This run uses the IHP SG13G2 PDK with a modified .lib file. The gates' delay, capacitance and power values were changed, so the results differ from those of the original IHP SG13G2. The other PDK files (.lef, .gds, wire RC) are unchanged.

[config.mk]
export PLATFORM = ihp-sg13g2
export DESIGN_NAME = alu_result_uart_tx
export DESIGN_NICKNAME = d
export VERILOG_FILES = /design/src/rtl/alu_tx_pkg.sv /design/src/rtl/alu_tx_fifo.sv /design/src/rtl/alu_result_uart_tx.sv
export SDC_FILE = /design/constraint.sdc
export NUM_CORES = 1
export LEC_CHECK = 0
export BUFFER_PORTS_ARGS = -buffer_cell sg13g2_buf_2
export CORE_MARGIN = 24
export CORE_UTILIZATION = 54
export DETAILED_ROUTE_END_ITERATION = 10
export HOLD_SLACK_MARGIN = 0.05
export LIB_FILES = /design/modified/sg13g2_stdcell_typ_1p20V_25C.lib
export PLACE_DENSITY = 0.77
export RECOVER_POWER = 50
export SETUP_SLACK_MARGIN = 0.02
export SLEW_MARGIN = 20
export SYNTH_ARGS = -nofsm -noshare
export SYNTH_HDL_FRONTEND = slang
export SYNTH_HIERARCHICAL = 1
export SYNTH_SLANG_ARGS = --single-unit
[constraint.sdc]
create_clock -name clk -period 2.81 [get_ports clk]
set_input_delay 0.4215 -clock clk [delete_from_list [all_inputs] [get_ports clk]]
set_output_delay 0.4215 -clock clk [all_outputs]
set_load 0.05 [all_outputs]
[src/rtl/alu_tx_pkg.sv]
// rtl/alu_tx_pkg.sv - shared types for the ALU result UART logger (ALU_TX_PARITY_EN adds PARITY state)
package alu_tx_pkg;

  localparam int ENTRY_W = 15;

  typedef struct packed {
    logic [2:0] op;
    logic [3:0] flags;
    logic [7:0] res;
  } entry_t;

`ifdef ALU_TX_PARITY_EN
  typedef enum logic [2:0] {IDLE, START, DATA, PARITY, STOP} tx_state_t;
`else
  typedef enum logic [2:0] {IDLE, START, DATA, STOP} tx_state_t;
`endif

  // Second UART byte: flags in the high nibble, bit 3 reserved as zero, op code low.
  function automatic logic [7:0] pack_byte1(input logic [3:0] flags, input logic [2:0] op);
    return {flags, 1'b0, op};
  endfunction

endpackage

[src/rtl/alu_tx_fifo.sv]
// rtl/alu_tx_fifo.sv - synchronous snapshot FIFO; a push while full is accepted when a pop frees the slot
module alu_tx_fifo #(
  parameter int DEPTH = 4,
  parameter int WIDTH = 15
) (
  input  logic                     clk,
  input  logic                     rst_n,
  input  logic                     push,
  input  logic                     pop,
  input  logic [WIDTH-1:0]         wr_data,
  output logic [WIDTH-1:0]         rd_data,
  output logic [$clog2(DEPTH):0]   count,
  output logic                     full,
  output logic                     empty
);

  localparam int PTR_W = $clog2(DEPTH);
  localparam int CNT_W = PTR_W + 1;

  logic [WIDTH-1:0] mem [DEPTH];
  logic [PTR_W-1:0] wr_ptr;
  logic [PTR_W-1:0] rd_ptr;
  logic             do_push;
  logic             do_pop;

  assign empty   = (count == '0);
  assign full    = (count == CNT_W'(DEPTH));
  assign do_pop  = pop & ~empty;
  assign do_push = push & (~full | do_pop);
  assign rd_data = mem[rd_ptr];

  always_ff @(posedge clk) begin
    if (do_push) begin
      mem[wr_ptr] <= wr_data;
    end
  end

  // Pointers wrap naturally because DEPTH is a power of two.
  always_ff @(posedge clk) begin
    if (!rst_n) begin
      wr_ptr <= '0;
      rd_ptr <= '0;
      count  <= '0;
    end else begin
      if (do_push) wr_ptr <= wr_ptr + PTR_W'(1);
      if (do_pop)  rd_ptr <= rd_ptr + PTR_W'(1);
      case ({do_push, do_pop})
        2'b10:   count <= count + CNT_W'(1);
        2'b01:   count <= count - CNT_W'(1);
        default: count <= count;
      endcase
    end
  end

endmodule

[src/rtl/alu_result_uart_tx.sv]
// rtl/alu_result_uart_tx.sv - ALU snapshot capture, FIFO and two-byte UART transmitter (ALU_TX_PARITY_EN: even parity bit)
module alu_result_uart_tx
  import alu_tx_pkg::*;
#(
  parameter int CLK_DIV    = 104,
  parameter int FIFO_DEPTH = 4
) (
  input  logic                          clk,
  input  logic                          rst_n,
  input  logic                          ena,
  input  logic                          capture,
  input  logic [7:0]                    res_in,
  input  logic [3:0]                    flags_in,
  input  logic [2:0]                    op_in,
  output logic                          tx,
  output logic                          busy,
  output logic                          fifo_full,
  output logic [$clog2(FIFO_DEPTH):0]   fifo_count,
  output logic [7:0]                    drop_cnt
);

  localparam int BAUD_W = $clog2(CLK_DIV);

  tx_state_t         state;
  tx_state_t         state_nxt;
  logic [BAUD_W-1:0] baud;
  logic [2:0]        bit_idx;
  logic              byte_sel;
  logic [15:0]       hold;
  entry_t            wr_entry;
  entry_t            rd_entry;
  logic              push_req;
  logic              pop;
  logic              fifo_empty;
  logic              baud_end;
  logic [7:0]        cur_byte;

  assign push_req = capture & ena;
  assign pop      = (state == IDLE) & ~fifo_empty;
  assign wr_entry = {op_in, flags_in, res_in};
  assign baud_end = (baud == BAUD_W'(CLK_DIV - 1));
  assign cur_byte = byte_sel ? hold[15:8] : hold[7:0];
  assign busy     = (state != IDLE) | (fifo_count != '0);

  alu_tx_fifo #(
    .DEPTH (FIFO_DEPTH),
    .WIDTH (ENTRY_W)
  ) u_fifo (
    .clk     (clk),
    .rst_n   (rst_n),
    .push    (push_req),
    .pop     (pop),
    .wr_data (wr_entry),
    .rd_data (rd_entry),
    .count   (fifo_count),
    .full    (fifo_full),
    .empty   (fifo_empty)
  );

  always_ff @(posedge clk) begin
    if (!rst_n) state <= IDLE;
    else        state <= state_nxt;
  end

  always_comb begin
    state_nxt = state;
    case (state)
      IDLE:   if (pop) state_nxt = START;
      START:  if (baud_end) state_nxt = DATA;
`ifdef ALU_TX_PARITY_EN
      DATA:   if (baud_end && bit_idx == 3'd7) state_nxt = PARITY;
      PARITY: if (baud_end) state_nxt = STOP;
`else
      DATA:   if (baud_end && bit_idx == 3'd7) state_nxt = STOP;
`endif
      // byte1 follows byte0 without returning to IDLE
      STOP:   if (baud_end) state_nxt = byte_sel ? IDLE : START;
      default: state_nxt = IDLE;
    endcase
  end

  always_comb begin
    tx = 1'b1;
    case (state)
      START:  tx = 1'b0;
      DATA:   tx = cur_byte[bit_idx];
`ifdef ALU_TX_PARITY_EN
      PARITY: tx = ^cur_byte;
`endif
      default: tx = 1'b1;
    endcase
  end

  always_ff @(posedge clk) begin
    if (!rst_n) begin
      baud     <= '0;
      bit_idx  <= '0;
      byte_sel <= 1'b0;
      hold     <= '0;
      drop_cnt <= '0;
    end else begin
      if (state == IDLE || baud_end) baud <= '0;
      else                           baud <= baud + BAUD_W'(1);

      if (state != DATA)  bit_idx <= '0;
      else if (baud_end)  bit_idx <= bit_idx + 3'd1;

      if (pop) begin
        byte_sel <= 1'b0;
        hold     <= {pack_byte1(rd_entry.flags, rd_entry.op), rd_entry.res};
      end else if (state == STOP && baud_end) begin
        byte_sel <= 1'b1;
      end

      // A capture while full is only lost if no pop frees a slot this cycle.
      if (push_req && fifo_full && !pop && drop_cnt != 8'hFF)
        drop_cnt <= drop_cnt + 8'd1;
    end
  end

endmodule

[ihp-sg13g2_excerpts/config.mk]
# From ihp-sg13g2/config.mk (excerpt)
# A value set with ?= is a default, which the design's own settings replace.
export DONT_USE_CELLS += \
sg13g2_lgcp_1 \
sg13g2_sighold \
sg13g2_slgcp_1 \
sg13g2_dfrbp_2
export CORE_MARGIN ?= 17.5
export PLACE_DENSITY ?= 0.65
export MIN_ROUTING_LAYER    ?= Metal2
export MAX_ROUTING_LAYER    ?= Metal5
[ihp-sg13g2_excerpts/tech.lef]
# From ihp-sg13g2/lef/sg13g2_tech.lef (excerpt)
LAYER Metal1
  TYPE ROUTING ;
  DIRECTION HORIZONTAL ;
  PITCH 0.42 ;
  WIDTH 0.16 ;
END Metal1
LAYER Metal2
  TYPE ROUTING ;
  DIRECTION VERTICAL ;
  PITCH 0.48 ;
  WIDTH 0.20 ;
END Metal2
LAYER Metal3
  TYPE ROUTING ;
  DIRECTION HORIZONTAL ;
  PITCH 0.42 ;
  WIDTH 0.20 ;
END Metal3
LAYER Metal4
  TYPE ROUTING ;
  DIRECTION VERTICAL ;
  PITCH 0.48 ;
  WIDTH 0.20 ;
END Metal4
LAYER Metal5
  TYPE ROUTING ;
  DIRECTION HORIZONTAL ;
  PITCH 0.42 ;
  WIDTH 0.20 ;
END Metal5
# From ihp-sg13g2/lef/sg13g2_stdcell.lef (excerpt)
SITE CoreSite
  CLASS CORE ;
  SIZE 0.48 BY 3.78 ;
END CoreSite
[ihp-sg13g2_excerpts/setRC.tcl]
# From ihp-sg13g2/setRC.tcl (excerpt)
# Resistance in kohm and capacitance in pF, per um of wire. Final timing uses extracted values instead.
set_layer_rc -layer Metal2 -resistance 2.53519E-03 -capacitance 1.69121E-04
set_layer_rc -layer Metal3 -resistance 1.54329E-03 -capacitance 1.82832E-04
set_layer_rc -layer Metal4 -resistance 6.31424E-04 -capacitance 1.66454E-04
set_layer_rc -layer Metal5 -resistance 6.84051E-04 -capacitance 8.57431E-05
set_wire_rc -signal -resistance 2.07259E-03 -capacitance 1.73072E-04
set_wire_rc -clock -resistance 2.48603E-03 -capacitance 1.44812E-04
[ihp-sg13g2_excerpts/modified/cells.lib]
/* modified .lib (not the original values) */
/* An excerpt, not the whole library; the values are the modified ones that the flow read. Cells:
   for some kinds of gate, the type with the most total area after synthesis of run 1. Some cells of
   the worst setup path after layout of run 1 are included. Delay tables are given for some arcs of
   that path, cut to the rows and columns near its slews and loads. Where several tables fit an
   arc's edges, the slowest sets its delay; tables that set no delay on this path are left out.
   Further tables are examples, with their first few index points only. Everything else is left out.
   */
/* /design/modified/sg13g2_stdcell_typ_1p20V_25C.lib (modified) */
library (sg13g2_stdcell_typ_1p20V_25C) {
  delay_model : table_lookup;
  capacitive_load_unit (1,pf);
  leakage_power_unit : "1pW";
  time_unit : "1ns";
  voltage_unit : "1V";
  input_threshold_pct_fall : 50;
  input_threshold_pct_rise : 50;
  nom_voltage : 1.2;
  output_threshold_pct_fall : 50;
  output_threshold_pct_rise : 50;
  slew_lower_threshold_pct_fall : 20;
  slew_lower_threshold_pct_rise : 20;
  slew_upper_threshold_pct_fall : 80;
  slew_upper_threshold_pct_rise : 80;
  power_lut_template (POWER_7x7ds1) {
    variable_1 : input_transition_time;
    variable_2 : total_output_net_capacitance;
  }
  lu_table_template (TIMING_DELAY_7x7ds1) {
    variable_1 : input_net_transition;
    variable_2 : total_output_net_capacitance;
  }
  power_lut_template (passive_POWER_7x1ds1) {
    variable_1 : input_transition_time;
  }
  cell (sg13g2_a21oi_1) {
    area : 9.072;
    cell_leakage_power : 154.544;
    pin (Y) {
      direction : "output";
      function : "!((A1*A2)+B1)";
      internal_power () {
        related_pin : "B1";
        rise_power (POWER_7x7ds1) {
          index_1 ("0.0186, 0.0966");
          index_2 ("0.001, 0.0234");
          values ( \
            "0.00171973, 0.00206285", \
            "0.00167415, 0.00187201" \
          );
        }
      }
    }
    pin (A1) {
      direction : "input";
      capacitance : 0.00271253;
    }
    pin (A2) {
      direction : "input";
      capacitance : 0.00274454;
    }
    pin (B1) {
      direction : "input";
      capacitance : 0.00259046;
    }
  }
  cell (sg13g2_a22oi_1) {
    area : 10.8486;
    pin (Y) {
      direction : "output";
      function : "!((A1*A2)+(B1*B2))";
      timing () {
        related_pin : "B2";
        timing_sense : negative_unate;
        timing_type : combinational;
        when : "(A1 * !A2)";
        cell_rise (TIMING_DELAY_7x7ds1) {
          index_1 ("0.0186, 0.0966, 0.174");
          index_2 ("0.001, 0.0234, 0.039");
          values ( \
            "0.0826018, 0.306383, 0.458561", \
            "0.129654, 0.366144, 0.518911", \
            "0.159536, 0.423124, 0.577424" \
          );
        }
      }
    }
    pin (A1) {
      direction : "input";
      capacitance : 0.00279325;
    }
    pin (A2) {
      direction : "input";
      capacitance : 0.00278612;
    }
    pin (B1) {
      direction : "input";
      capacitance : 0.00273408;
    }
    pin (B2) {
      direction : "input";
      capacitance : 0.00271385;
    }
  }
  cell (sg13g2_and2_1) {
    area : 9.072;
    cell_leakage_power : 177.517;
    pin (X) {
      direction : "output";
      function : "(A*B)";
      timing () {
        related_pin : "A";
        timing_sense : positive_unate;
        timing_type : combinational;
        cell_rise (TIMING_DELAY_7x7ds1) {
          index_1 ("0.0186, 0.0966");
          index_2 ("0.001, 0.0234");
          values ( \
            "0.0808829, 0.1648", \
            "0.120154, 0.205259" \
          );
        }
      }
    }
    pin (A) {
      direction : "input";
      capacitance : 0.00188149;
    }
    pin (B) {
      direction : "input";
      capacitance : 0.00187673;
    }
  }
  cell (sg13g2_buf_2) {
    area : 9.072;
    cell_leakage_power : 190.622;
    pin (X) {
      direction : "output";
      function : "A";
    }
    pin (A) {
      direction : "input";
      capacitance : 0.00235733;
    }
  }
  cell (sg13g2_buf_8) {
    area : 23.5872;
    pin (X) {
      direction : "output";
      function : "A";
      timing () {
        related_pin : "A";
        timing_sense : positive_unate;
        timing_type : combinational;
        cell_rise (TIMING_DELAY_7x7ds1) {
          index_1 ("0.174, 0.3294, 0.6408");
          index_2 ("0.001, 0.1872");
          values ( \
            "0.228273, 0.374914", \
            "0.296919, 0.452174", \
            "0.391566, 0.565264" \
          );
        }
        cell_fall (TIMING_DELAY_7x7ds1) {
          index_1 ("0.0186, 0.0966");
          index_2 ("0.001, 0.1872");
          values ( \
            "0.121669, 0.248167", \
            "0.193382, 0.322215" \
          );
        }
      }
    }
    pin (A) {
      direction : "input";
      capacitance : 0.0077092;
    }
  }
  cell (sg13g2_dfrbpq_1) {
    area : 48.9888;
    cell_leakage_power : 668.776;
    pin (Q) {
      direction : "output";
      function : "IQ";
    }
    pin (CLK) {
      direction : "input";
      capacitance : 0.00191108;
      internal_power () {
        rise_power (passive_POWER_7x1ds1) {
          index_1 ("0.0186, 0.0966, 0.174");
          values ( \
            "0.00961072, 0.00927463, 0.0092976" \
          );
        }
      }
    }
    pin (D) {
      direction : "input";
      capacitance : 0.000979538;
    }
    pin (RESET_B) {
      direction : "input";
      capacitance : 0.0035098;
    }
    ff (IQ,IQN) {
      clear : "RESET_B'";
      clocked_on : "CLK";
      next_state : "D";
    }
  }
  cell (sg13g2_dfrbpq_2) {
    area : 50.8032;
    pin (Q) {
      direction : "output";
      function : "IQ";
      timing () {
        related_pin : "CLK";
        timing_sense : non_unate;
        timing_type : rising_edge;
        cell_fall (TIMING_DELAY_7x7ds1) {
          index_1 ("0.0186, 0.0966");
          index_2 ("0.001, 0.0468, 0.078");
          values ( \
            "0.263538, 0.362087, 0.41748", \
            "0.322909, 0.421345, 0.476798" \
          );
        }
      }
    }
    pin (CLK) {
      direction : "input";
      capacitance : 0.00191755;
    }
    pin (D) {
      direction : "input";
      capacitance : 0.000982063;
    }
    pin (RESET_B) {
      direction : "input";
      capacitance : 0.0035402;
    }
    ff (IQ,IQN) {
      clear : "RESET_B'";
      clocked_on : "CLK";
      next_state : "D";
    }
  }
  cell (sg13g2_inv_1) {
    area : 5.4432;
    cell_leakage_power : 118.446;
    pin (Y) {
      direction : "output";
      function : "!(A)";
      timing () {
        related_pin : "A";
        timing_sense : negative_unate;
        timing_type : combinational;
        cell_rise (TIMING_DELAY_7x7ds1) {
          index_1 ("0.0186, 0.0966");
          index_2 ("0.001, 0.0234, 0.039");
          values ( \
            "0.0407181, 0.168096, 0.253711", \
            "0.0788701, 0.25221, 0.341237" \
          );
        }
      }
    }
    pin (A) {
      direction : "input";
      capacitance : 0.00272408;
    }
  }
  cell (sg13g2_mux2_1) {
    area : 18.144;
    cell_leakage_power : 256.193;
    pin (X) {
      direction : "output";
      function : "(!S*A0)+(S*A1)";
      internal_power () {
        related_pin : "S";
        rise_power (POWER_7x7ds1) {
          index_1 ("0.0186, 0.0966");
          index_2 ("0.001, 0.0234");
          values ( \
            "0.011709, 0.0122", \
            "0.0115912, 0.0120573" \
          );
        }
      }
    }
    pin (A0) {
      direction : "input";
      capacitance : 0.00250249;
    }
    pin (A1) {
      direction : "input";
      capacitance : 0.00259615;
    }
    pin (S) {
      direction : "input";
      capacitance : 0.00454528;
    }
  }
  cell (sg13g2_mux4_1) {
    area : 38.1024;
    pin (X) {
      direction : "output";
      function : "(A0*(!S0*!S1))+(A1*(S0*!S1))+(A2*(!S0*S1))+(A3*(S0*S1))";
      timing () {
        related_pin : "S1";
        timing_sense : negative_unate;
        timing_type : combinational;
        when : "(A1 * !A3 * S0)";
        cell_rise (TIMING_DELAY_7x7ds1) {
          index_1 ("0.0186, 0.0966");
          index_2 ("0.001, 0.0234");
          values ( \
            "0.116181, 0.212297", \
            "0.157069, 0.252461" \
          );
        }
      }
    }
    pin (A0) {
      direction : "input";
      capacitance : 0.00250416;
    }
    pin (A1) {
      direction : "input";
      capacitance : 0.00248377;
    }
    pin (A2) {
      direction : "input";
      capacitance : 0.00250295;
    }
    pin (A3) {
      direction : "input";
      capacitance : 0.00255853;
    }
    pin (S0) {
      direction : "input";
      capacitance : 0.0074239;
    }
    pin (S1) {
      direction : "input";
      capacitance : 0.00451624;
    }
  }
  cell (sg13g2_nand2b_1) {
    area : 9.072;
    cell_leakage_power : 127.332;
    pin (Y) {
      direction : "output";
      function : "!(!A_N*B)";
      timing () {
        related_pin : "A_N";
        timing_sense : positive_unate;
        timing_type : combinational;
        cell_rise (TIMING_DELAY_7x7ds1) {
          index_1 ("0.0186, 0.0966");
          index_2 ("0.001, 0.0234");
          values ( \
            "0.0755304, 0.170466", \
            "0.12389, 0.219653" \
          );
        }
      }
    }
    pin (A_N) {
      direction : "input";
      capacitance : 0.00188343;
    }
    pin (B) {
      direction : "input";
      capacitance : 0.00254131;
    }
  }
  cell (sg13g2_nand3b_1) {
    area : 12.7008;
    pin (Y) {
      direction : "output";
      function : "!(!A_N*B*C)";
      timing () {
        related_pin : "C";
        timing_sense : negative_unate;
        timing_type : combinational;
        cell_fall (TIMING_DELAY_7x7ds1) {
          index_1 ("0.0186, 0.0966");
          index_2 ("0.001, 0.0234");
          values ( \
            "0.0873403, 0.284651", \
            "0.123571, 0.329079" \
          );
        }
      }
    }
    pin (A_N) {
      direction : "input";
      capacitance : 0.00186695;
    }
    pin (B) {
      direction : "input";
      capacitance : 0.0024974;
    }
    pin (C) {
      direction : "input";
      capacitance : 0.00251147;
    }
  }
  cell (sg13g2_nor2_1) {
    area : 7.2576;
    cell_leakage_power : 146.775;
    pin (Y) {
      direction : "output";
      function : "!(A+B)";
      timing () {
        related_pin : "A";
        timing_sense : negative_unate;
        timing_type : combinational;
        cell_rise (TIMING_DELAY_7x7ds1) {
          index_1 ("0.0186, 0.0966, 0.174");
          index_2 ("0.001, 0.0234");
          values ( \
            "0.0570491, 0.235167", \
            "0.0892304, 0.277494", \
            "0.106716, 0.314427" \
          );
        }
      }
    }
    pin (A) {
      direction : "input";
      capacitance : 0.00258458;
    }
    pin (B) {
      direction : "input";
      capacitance : 0.0024812;
    }
  }
  cell (sg13g2_o21ai_1) {
    area : 9.072;
    cell_leakage_power : 184.894;
    pin (Y) {
      direction : "output";
      function : "!((A1+A2)*B1)";
      timing () {
        related_pin : "A1";
        timing_sense : negative_unate;
        timing_type : combinational;
        cell_rise (TIMING_DELAY_7x7ds1) {
          index_1 ("0.0186, 0.0966");
          index_2 ("0.001, 0.0234, 0.039");
          values ( \
            "0.122988, 0.411474, 0.609011", \
            "0.175441, 0.471099, 0.669156" \
          );
        }
      }
    }
    pin (A1) {
      direction : "input";
      capacitance : 0.00236009;
    }
    pin (A2) {
      direction : "input";
      capacitance : 0.00233842;
    }
    pin (B1) {
      direction : "input";
      capacitance : 0.00224674;
    }
  }
  cell (sg13g2_or4_1) {
    area : 14.5152;
    cell_leakage_power : 131.556;
    pin (X) {
      direction : "output";
      function : "(A+B+C+D)";
      timing () {
        related_pin : "A";
        timing_sense : positive_unate;
        timing_type : combinational;
        cell_rise (TIMING_DELAY_7x7ds1) {
          index_1 ("0.0186, 0.0966");
          index_2 ("0.001, 0.0234");
          values ( \
            "0.0925435, 0.187952", \
            "0.151563, 0.246762" \
          );
        }
      }
    }
    pin (A) {
      direction : "input";
      capacitance : 0.00227731;
    }
    pin (B) {
      direction : "input";
      capacitance : 0.00219749;
    }
    pin (C) {
      direction : "input";
      capacitance : 0.00216866;
    }
    pin (D) {
      direction : "input";
      capacitance : 0.00209642;
    }
  }
  cell (sg13g2_tiehi) {
    area : 7.2576;
    cell_leakage_power : 69.0987;
    pin (L_HI) {
      direction : "output";
      function : "1";
    }
  }
  cell (sg13g2_xnor2_1) {
    area : 14.5152;
    cell_leakage_power : 233.72;
    pin (Y) {
      direction : "output";
      function : "!(A^B)";
      timing () {
        related_pin : "A";
        timing_sense : non_unate;
        timing_type : combinational;
        cell_rise (TIMING_DELAY_7x7ds1) {
          index_1 ("0.0186, 0.0966, 0.174");
          index_2 ("0.001, 0.0234");
          values ( \
            "0.0859458, 0.294536", \
            "0.129462, 0.345361", \
            "0.156495, 0.38926" \
          );
        }
      }
    }
    pin (A) {
      direction : "input";
      capacitance : 0.00466609;
    }
    pin (B) {
      direction : "input";
      capacitance : 0.0042233;
    }
  }
}
# results with the modified .lib
### Word level (Yosys, flattened, before mapping)

Memory sizes are Yosys's and may differ from the RTL's. A register that Yosys moved wholly into a read port is not among the register bits.
Index checks and enable logic that the tools add are counted.

* magnitude comparators: 1
* reductions and logical operators: 17
* equality and inequality tests: 14
* multiplexer cells: 13
* add/sub/neg operators: 7
* bitwise gates (word level): 9

Operators with widths (count)
* 3-bit two-way mux: 4
* 3-bit case mux with 4 select lines: 1
* 8-bit by 1-bit adder with 8-bit output (second input constant): 1
* 8-bit two-way mux: 1
* 2-bit != test (second input constant): 4
* 8-bit != test (second input constant): 1
* 7-bit by 1-bit adder with 7-bit output (second input constant): 1
* 7-bit equality test (second input constant): 1
* 3-bit by 1-bit adder with 3-bit output (second input constant): 2
* 3-bit by 2-bit equality test with 1-bit output (second input constant): 2
* 3-bit equality test (second input constant): 2
* 3-bit logical NOT: 2
* 3-bit case mux with 2 select lines: 1
* 3-bit nonzero test: 2
* 2-bit OR reduction: 3
* 1-bit logical AND: 5
* 2-bit by 1-bit adder with 2-bit output (second input constant): 2
* 1-bit bitwise AND: 4
* 3-bit by 4-bit < comparator with 1-bit output (second input constant): 1
* 1-bit two-way mux: 4
* 4-bit AND reduction: 1
* 1-bit binary-select mux with 3-bit select: 1
* 3-bit by 1-bit equality test with 1-bit output (second input constant): 1
* 3-bit by 2-bit != test with 1-bit output (second input constant): 1
* 9 further kinds: 13

* logic and storage cells: 70
* memories kept: 1
* bits of input ports: 19
* flip-flop bits (word level): 29
* bits in writable memories: 60
* output and inout port bits: 14

Memories
* u_fifo.mem: depth 4, bits a word 15, read ports 1, clocked after Yosys merged registers in 1, wr ports 1, line alu_tx_fifo.sv:20 `logic [WIDTH-1:0] mem [DEPTH];`

### Logic depth before layout (Yosys ltp)

Gate-level depths: netlist of run 1.

* word-level depth: 8
* gate-level depth with buffers: 10
* mapped depth without buffers: 6

### Modules after synthesis

Netlist of run 1, hierarchy kept.

By module, submodules not included
* alu_tx_fifo: seq. area each 3380.2 um2, area each 5677.3 um2, cells each 202, times used 1
* alu_result_uart_tx: seq. area each 1763.6 um2, area each 3396.5 um2, cells each 198, times used 1

### Least setup slack after synthesis of run 1

Ideal clock, no wire load.

* kind: reg2reg
* start point: reg u_fifo.count[1]
* end point: mem u_fifo.mem[0][10]
* buffers on the path: 3
* data required time: 2.615 ns
* library setup time: 0.195 ns
* stages on the path, launching flop included: 10
* period minus slack after synthesis: 3.056 ns
* arrival time: 2.861 ns
* path slack: -0.246 ns
* cell sequence: dfrbpq_1 > buf_1 > nor3_1 > nor3_2 > buf_2 > or2_1 > o21ai_1 > nor3_2 > buf_8 > mux2_1

* word-level cells in the longest chain between the ends: 8
* elaborated cells on any way between the ends: 10
* those cells by class: eq/ne (1); mux (2); bitwise (6); reduce/logical (1)

RTL lines
* from (decl): line alu_tx_fifo.sv:12 `output logic [$clog2(DEPTH):0] count,`
* from (signal assigned): line alu_tx_fifo.sv:48 `2'b10: count <= count + CNT_W'(1);`
* from (signal assigned): line alu_tx_fifo.sv:49 `2'b01: count <= count - CNT_W'(1);`
* from (signal assigned): line alu_tx_fifo.sv:50 `default: count <= count;`
* 3-bit logical NOT: line alu_tx_fifo.sv:26 `assign empty = (count == '0);`
* net fifo_empty: line alu_result_uart_tx.sv:34 `logic fifo_empty;`
* 1-bit inverter: line alu_result_uart_tx.sv:39 `assign pop = (state == IDLE) & ~fifo_empty;`
* 1-bit bitwise AND: line alu_result_uart_tx.sv:39
* net pop: line alu_result_uart_tx.sv:33 `logic pop;`
* 1-bit bitwise AND: line alu_tx_fifo.sv:28 `assign do_pop = pop & ~empty;`
* 1-bit bitwise OR: line alu_tx_fifo.sv:29 `assign do_push = push & (~full | do_pop);`
* 1-bit bitwise AND: line alu_tx_fifo.sv:29
* 1-bit two-way mux: line alu_tx_fifo.sv:33 `if (do_push) begin`
* 1-bit two-way mux (implied by the code): line alu_tx_fifo.sv:34 `mem[wr_ptr] <= wr_data;`
* to (decl): line alu_tx_fifo.sv:20

The timed path passes the listed nets, and every way through them passes these cells.

### Worst setup path after layout of run 1

* start point: reg byte_sel
* end point: out tx

* word-level cells in the longest chain between the ends: 4

RTL lines
* from (decl): line alu_result_uart_tx.sv:28 `logic byte_sel;`
* from (signal assigned): line alu_result_uart_tx.sv:98 `byte_sel <= 1'b0;`
* from (signal assigned): line alu_result_uart_tx.sv:109 `byte_sel <= 1'b0;`
* from (signal assigned): line alu_result_uart_tx.sv:112 `byte_sel <= 1'b1;`
* 8-bit two-way mux: line alu_result_uart_tx.sv:42 `assign cur_byte = byte_sel ? hold[15:8] : hold[7:0];`
* 1-bit binary-select mux with 3-bit select: line alu_result_uart_tx.sv:86 `DATA: tx = cur_byte[bit_idx];`
* 1-bit two-way mux (implied by the code): line alu_result_uart_tx.sv:86
* 1-bit case mux with 2 select lines: line alu_result_uart_tx.sv:84 `case (state)`
* to (decl): line alu_result_uart_tx.sv:15 `output logic tx,`

Every way passes these cells. The select of a mux whose other input is x is not followed.

### Use of the excerpt's cells after synthesis of run 1

Instances and area
* dfrbpq_1: count 105, area 5143.8 um2
* mux2_1: count 53, area 961.6 um2
* mux4_1: count 17, area 647.7 um2
* a21oi_1: count 27, area 244.9 um2
* nand2b_1: count 20, area 181.4 um2
* xnor2_1: count 10, area 145.2 um2
* nor2_1: count 16, area 116.1 um2
* and2_1: count 12, area 108.9 um2
* o21ai_1: count 10, area 90.7 um2
* buf_2: count 8, area 72.6 um2
* buf_8: count 3, area 70.8 um2
* inv_1: count 12, area 65.3 um2
* nand3b_1: count 4, area 50.8 um2
* or4_1: count 1, area 14.5 um2
* tiehi: count 2, area 14.5 um2
* a22oi_1: count 1, area 10.8 um2
* types not in the excerpt (20): count 99, area 1134.0 um2
* all cells: count 400, area 9073.8 um2

### Worst setup path after layout of run 1, arc by arc

With extracted wires. A load is pins plus wire; the timer also models wire resistance, so a delay can differ from the table's value at that load.

* kind: reg2out
* clock arrival at the launching flip-flop: 0.6960 ns

Arc by arc
* dfrbpq_2: timing arc CLK to Q, edge in and out rise to fall, wire delay to the input 0.0000 ns, input slew 0.0796 ns, load 0.0307 pF, cell delay 0.3735 ns
* buf_8: timing arc A to X, edge in and out fall to fall, wire delay to the input 0.0007 ns, input slew 0.0941 ns, load 0.0182 pF, cell delay 0.2029 ns
* mux4_1: timing arc S1 to X, edge in and out fall to rise, wire delay to the input 0.0002 ns, input slew 0.0477 ns, load 0.0036 pF, cell delay 0.1424 ns
* nand2b_1: timing arc A_N to Y, edge in and out rise to rise, wire delay to the input 0.0000 ns, input slew 0.0469 ns, load 0.0056 pF, cell delay 0.1127 ns
* nand3b_1: timing arc C to Y, edge in and out rise to fall, wire delay to the input 0.0001 ns, input slew 0.0830 ns, load 0.0045 pF, cell delay 0.1495 ns
* a22oi_1: timing arc B2 to Y, edge in and out fall to rise, wire delay to the input 0.0000 ns, input slew 0.1177 ns, load 0.0111 pF, cell delay 0.2474 ns
* buf_8: timing arc A to X, edge in and out rise to rise, wire delay to the input 0.0002 ns, input slew 0.2186 ns, load 0.0530 pF, cell delay 0.2891 ns

* arrival time: 2.2159 ns
* data required time: 2.3885 ns
* path slack: 0.1726 ns

# results with the modified .lib
==> results of run 1 <==
==> what timing repair did <==
action                                  in CTS  in global routing
resized for setup                            6                  4
hold buffers                                12                  3
hold endpoints to repair                    33                  8
pin swaps                                    0                  1
setup buffers                                0                  3
endpoints found under the setup margin       1                  5
==> cells by family (layout without fill, tap and decap cells) <==
group | Yosys count | count (layout)
AOI/OAI and AO/OA | 47 | 47
xor gates and xnor gates | 15 | 15
buffers and inverters | 33 | 112
DFF | 105 | 105
muxes | 80 | 80
other | 2 | 105
and+or+nand+nor | 118 | 118
==> final cells by class <==
cell class / count / share of cell area
inverter: 12 / 0.00619
timing repair buffer: 76 / 0.0779
tie: 105 / 0.0702
sequential: 105 / 0.474
multi-input combinational: 260 / 0.330
clock buffer: 24 / 0.0408
==> placed cells by master (no fill, tap or decap), types with 10 or more instances in the layout <==
| master | instances |
|---|---|
| a21oi_1 | 27 |
| and2_1 | 12 |
| buf_1 | 37 |
| buf_2 | 24 |
| buf_8 | 23 |
| dfrbpq_1 | 102 |
| dlygate4sd3_1 | 15 |
| inv_1 | 11 |
| mux2_1 | 53 |
| mux2_2 | 10 |
| mux4_1 | 17 |
| nand2_1 | 23 |
| nand2b_1 | 20 |
| nand3_1 | 13 |
| nor2_1 | 16 |
| o21ai_1 | 10 |
| tiehi | 105 |
| xnor2_1 | 10 |
==> state kept, by name, indices dropped and copies added, names as in the netlist, named ones only <==
register	count
u_fifo/mem	60
baud	7
hold	15
u_fifo/count	3
byte_sel	1
bit_idx	3
u_fifo/wr_ptr	2
state	2
drop_cnt	8
u_fifo/rd_ptr	2
==> synth_stat cells (all sizes together) <==
cell    count  share of area
or4         1         0.0016
dfrbpq    105           0.57
nor2b       5         0.0050
nand3b      4         0.0056
nor3        6         0.0084
mux2       63           0.13
a221oi      4         0.0064
tiehi       2         0.0016
nand4       5         0.0060
nor2       17          0.014
and2       12          0.012
xor2        5         0.0080
nor4        1         0.0024
and3        3         0.0042
a22oi       1         0.0012
or3         1         0.0014
nand3      13          0.013
xnor2      10          0.016
or2         2         0.0022
and4        5         0.0082
nand2      23          0.018
a21oi      27          0.027
nand2b     20          0.020
buf        21          0.027
o21ai      10          0.010
a21o        5         0.0070
inv        12         0.0072
mux4       17          0.071
==> routing by layer <==
metal / vias to the layer above / share of wire / global-route usage
Metal2: 1481 / 0.56 / 0.161
Metal4: 0 / 0.018 / 0.000720
Metal1: 1779 / - / -
Metal5: - / 0 / 0
Metal3: 51 / 0.43 / 0.0980
==> path summary, 6_finish.rpt <==
path | startpoint | endpoint | cells after the start
worst min register to register | u_fifo/mem[1][0] | u_fifo/mem[1][0] | 1
worst max register to register | u_fifo/count[0] | u_fifo/mem[0][0] | 7
worst min-delay path | rst_n | baud[0] | 3
worst max-delay path | byte_sel | tx | 6
==> worst max-delay path, stage by stage, from the launching register on <==
cell      delay, ps
dfrbpq_2        370
buf_8           200
mux4_1          140
nand2b_1        110
nand3b_1        150
a22oi_1         250
buf_8           290
==> power breakdown <==
group          switching (uW)  internal (uW)  total, uW
Combinational            85.0            209        294
Sequential               67.6           1960       2030
Clock                     293            478        772
==> stage by stage <==
step                      utilization  cells  power (uW)  worst slack, ps
after floorplan                     -    503        2270             23.4
after global placement          0.627    540        2330              372
after detailed placement        0.627    540        2350              302
after CTS                       0.669    576        3110             24.0
after global routing            0.671    582        3210            -21.3
final                           0.671    582        3090              173
==> impl_metrics.json, run 1 <==
{
  "insertedDiodeCount": 0,
  "synth-simple-area-share": 0.122,
  "cp_max_fo": 6,
  "slew_headroom": 0.762,
  "rrSetupSlack_ps": 300,
  "p_leak_uw": 0.479,
  "cts_root_buffer": "buf_4",
  "period_share": 0.939,
  "multiInputGateArea_sq_um": 3590,
  "avgSynthCellArea_sq_um": 22.7,
  "die-height_microns": 178,
  "placed_area_sq_um": 10100,
  "synth_comb_area_leader": "multiplexers",
  "cp-start-kind": "register",
  "fill_cells": 735,
  "drv_slew": 0,
  "synth_cell_types": 36,
  "rsz0062_at_grt": "yes",
  "cp-end-kind": "primary output",
  "synth-compound-area-share": 0.0516,
  "final_hold_viol_count": 0,
  "drv_cap": 0,
  "synth.area.mux_share": 0.199,
  "skew_ps": 7.31,
  "drc": 0,
  "vdd_drop_max_mv": 4.66,
  "hp-class": "input port to register",
  "ys_ff_latch": 105,
  "hold_slack_ps": 125,
  "grtUsageTotal": 0.0631,
  "crit_type": "register to primary output",
  "wirelength_microns": 14100,
  "grt_pass1_wl_microns": 22800,
  "n_tap_cell": 0,
  "post_drt_wl_per_cell_microns": 24.3,
  "tns_ps": 0,
  "fin_crit_ps": 2640,
  "io_buffers": 32,
  "final_area_sq_um": 10900,
  "start_util": 0.561,
  "die_area_sq_um": 31600,
  "synth_warnings": 4,
  "wl_metal4_microns": 254,
  "insertion_delay_ps": 700,
  "netlist_area_sq_um": 9070,
  "regArea_sq_um": 5150,
  "metal2Wirelength_microns": 7860,
  "metal3_length_microns": 6020,
  "crit_required_ps": 2390,
  "top_level_ports": 33,
  "syn_inst": 400,
  "max_freq_ghz": 0.379,
  "powerDensity_nw_per_um2": 285,
  "grt_pass1_vias": 3509,
  "drive_gt1_frac": 0.115,
  "clock-sinks": 105,
  "syn_to_final_growth_pct": 19.6,
  "setup_viol": 0,
  "ys_seq_area_frac": 0.567,
  "h-tree-depth": 4,
  "routabilityCongestion": 0.519,
  "antenna_found_initial": 0,
  "worstMarginPinSlew_ps": 596,
  "drtAntennaViolNets": 0,
  "layout.nets": 596,
  "grt_max_degree": 17,
  "vias": 3311,
  "fp.dieW_microns": 178,
  "crit_arrival_ps": 2220,
  "drtPass1Iterations": 4,
  "first_iter_violations": 144,
  "cts_tree": "built",
  "path_clk_slew_ps": 80,
  "numCtsBuffers": 17,
  "synth_xor_area_frac": 0.0240,
  "place_hpwl_microns": 10600,
  "drv_fanout": 1,
  "failed_checks": "max-fanout violations",
  "status": "finished, violations left",
  "cts.path.max_buffers": 2,
  "grt-ovfl-total": 0,
  "core_sq_um": 16200,
  "avgViaCountPerCell": 5.69,
  "num_rows": 33
}
No activity file was read; power rests on OpenSTA's default activity.
==> inputs of run 2 (changes only) <==
--- a/config.mk
+++ b/config.mk
@@ -6,12 +6,13 @@
 export NUM_CORES = 1
 export LEC_CHECK = 0
 export BUFFER_PORTS_ARGS = -buffer_cell sg13g2_buf_2
+export CORE_ASPECT_RATIO = 0.5
 export CORE_MARGIN = 24
-export CORE_UTILIZATION = 54
+export CORE_UTILIZATION = 60
 export DETAILED_ROUTE_END_ITERATION = 10
 export HOLD_SLACK_MARGIN = 0.05
 export LIB_FILES = /design/modified/sg13g2_stdcell_typ_1p20V_25C.lib
-export PLACE_DENSITY = 0.77
+export PLACE_DENSITY = 0.81
 export RECOVER_POWER = 50
 export SETUP_SLACK_MARGIN = 0.02
 export SLEW_MARGIN = 20
==> constraint.sdc (replaced) <==
create_clock -name clk -period 2.5 [get_ports clk]
set_input_delay 0.375 -clock clk [delete_from_list [all_inputs] [get_ports clk]]
set_output_delay 0.375 -clock clk [all_outputs]
set_load 0.05 [all_outputs]
# results with the modified .lib
==> impl_metrics.json, run 2 (synthesis results as in run 1) <==
{
  "cp_max_fo": 5,
  "layout_common_cells": "tiehi, dfrbpq_1, mux2_1, buf_1, a21oi_1",
  "drtPass1Iterations": 4,
  "crit_buf_inv": 2,
  "crit_type": "register to primary output",
  "placed_area_sq_um": 10200,
  "seqPwrFrac": 0.558,
  "slowest_delay_ps": 360,
  "failed_checks": "max-fanout violations, negative setup slack",
  "worstMarginPinSlew_ps": 481,
  "tns_ps": -6.07,
  "routabilityCongestion": 0.472,
  "skew_ps": 7.33,
  "post_drt_wl_per_cell_microns": 24.0,
  "drv_fanout": 1,
  "place_hpwl_microns": 10400,
  "slew_headroom": 0.808,
  "cts_tree": "built",
  "avgViaCountPerCell": 5.52,
  "n_tap_cell": 0,
  "drv_cap": 0,
  "num_rows": 22,
  "h-tree-depth": 4,
  "max_freq_ghz": 0.399,
  "top_level_ports": 33,
  "dp_worst_setup_slack_ps": 117,
  "fin_crit_ps": 2510,
  "cts.path.max_buffers": 2,
  "hp-class": "input port to register",
  "crit_slowest_cell": "dfrbpq_2",
  "final_hold_viol_count": 0,
  "final_common_cell": "tiehi",
  "rsz0062_at_grt": "yes",
  "largest_reg_flops": 60,
  "grtUsageTotal": 0.0654,
  "drive_gt1_frac": 0.124,
  "numCtsBuffers": 17,
  "clock-sinks": 105,
  "fin_ws_ps": -6.07,
  "fp.dieW_microns": 222,
  "top_register": "u_fifo/mem",
  "reg.largest.list": "u_fifo/mem (60), hold (15), drop_cnt (8)",
  "grt_max_degree": 17,
  "power.share.clock": 0.363,
  "vias": 3199,
  "crit_arrival_ps": 2130,
  "p_leak_uw": 0.345,
  "internal_power_uw": 3500,
  "grt-ovfl-total": 0,
  "crit_family": "buffers and inverters",
  "grt_pass1_wl_microns": 22100,
  "die_area_sq_um": 29900,
  "comb_power_share": 0.079,
  "drv_slew": 0,
  "grt_pass1_vias": 3385,
  "swShare": 0.144,
  "antenna_found_initial": 0,
  "cp_cell_sequence": "buf_8 > nor2b_1 > a221oi_1 > nand3b_1 > a22oi_1 > buf_8",
  "p_sw_uw": 590,
  "path_clk_slew_ps": 70,
  "crit_required_ps": 2120,
  "period_share": 1.00,
  "cp-end-kind": "primary output",
  "wirelength_microns": 13900,
  "final_area_sq_um": 11100,
  "first_iter_violations": 171,
  "vdd_drop_max_mv": 6.11,
  "insertion_delay_ps": 610,
  "cts_root_buffer": "buf_8",
  "insertedDiodeCount": 0,
  "start_util": 0.628,
  "powerDensity_nw_per_um2": 369,
  "layout.nets": 586,
  "syn_to_final_growth_pct": 22.2,
  "core_sq_um": 14400,
  "die-height_microns": 135,
  "drc": 0,
  "hold_slack_ps": 94.0,
  "drtAntennaViolNets": 0,
  "cpMostUsedCell": "buf_8",
  "status": "finished, violations left",
  "cp-start-kind": "register",
  "placedCellCount": 541,
  "setup_viol": 1,
  "final_cells": 580,
  "io_buffers": 32
}
## run 2: final timing paths
check | startpoint | to | slack, ps | depth (start not counted)
setup / recovery | byte_sel | tx | -6 | 6
hold reg to reg | u_fifo/mem[3][5] | u_fifo/mem[3][5] | 480 | 1
setup reg to reg | u_fifo/count[1] | u_fifo/mem[2][14] | 100 | 8
hold / removal | res_in[0] | u_fifo/mem[3][0] | 90 | 2
## run 2: layer usage
layer	routed length, microns	global-route usage	vias up
Metal1	-	-	1768
Metal2	7420	0.157	1401
Metal3	6420	0.110	30
Metal4	80	0	0
Metal5	0	0	-
## run 2: power groups by stage
stage	Clock, uW	Sequential, uW	Combinational, uW
floorplan	0	2290	263
global placement	0	2320	306
detailed placement	0	2320	314
CTS	1500	2290	320
global route	1580	2300	352
finish	1480	2280	323
## run 2: area by class of cell
cell class	instances	area, sq um
tie cells	105	762
fillers	559	3360
flip-flops and latches	105	5150
clock buffers	32	858
repair buffers	66	650
inverters	12	67.1
multi-input cells	260	3600
## run 2: metrics by stage
stage          utilization  total power, uW
3_5_place_dp         0.703             2640
2_1_floorplan            -             2560
6_report             0.767             4090
5_1_grt              0.767             4230
3_3_place_gp         0.703             2630
4_1_cts              0.765             4110
## run 2: repair_timing
action,CTS,global route
setup endpoints to repair,1,45
setup buffers,1,4
pin swaps,1,2
resized for setup,7,5
hold buffers,0,2
endpoints found under the hold margin,0,2
## run 2: worst reg2reg max path: cells and delay by family (launching register included)
family | cells | stage delay (ps)
and+or+nand+nor | 4 | 730
buffers and inverters | 2 | 680
DFF | 1 | 410
muxes | 1 | 270
AOI/OAI and AO/OA | 1 | 110
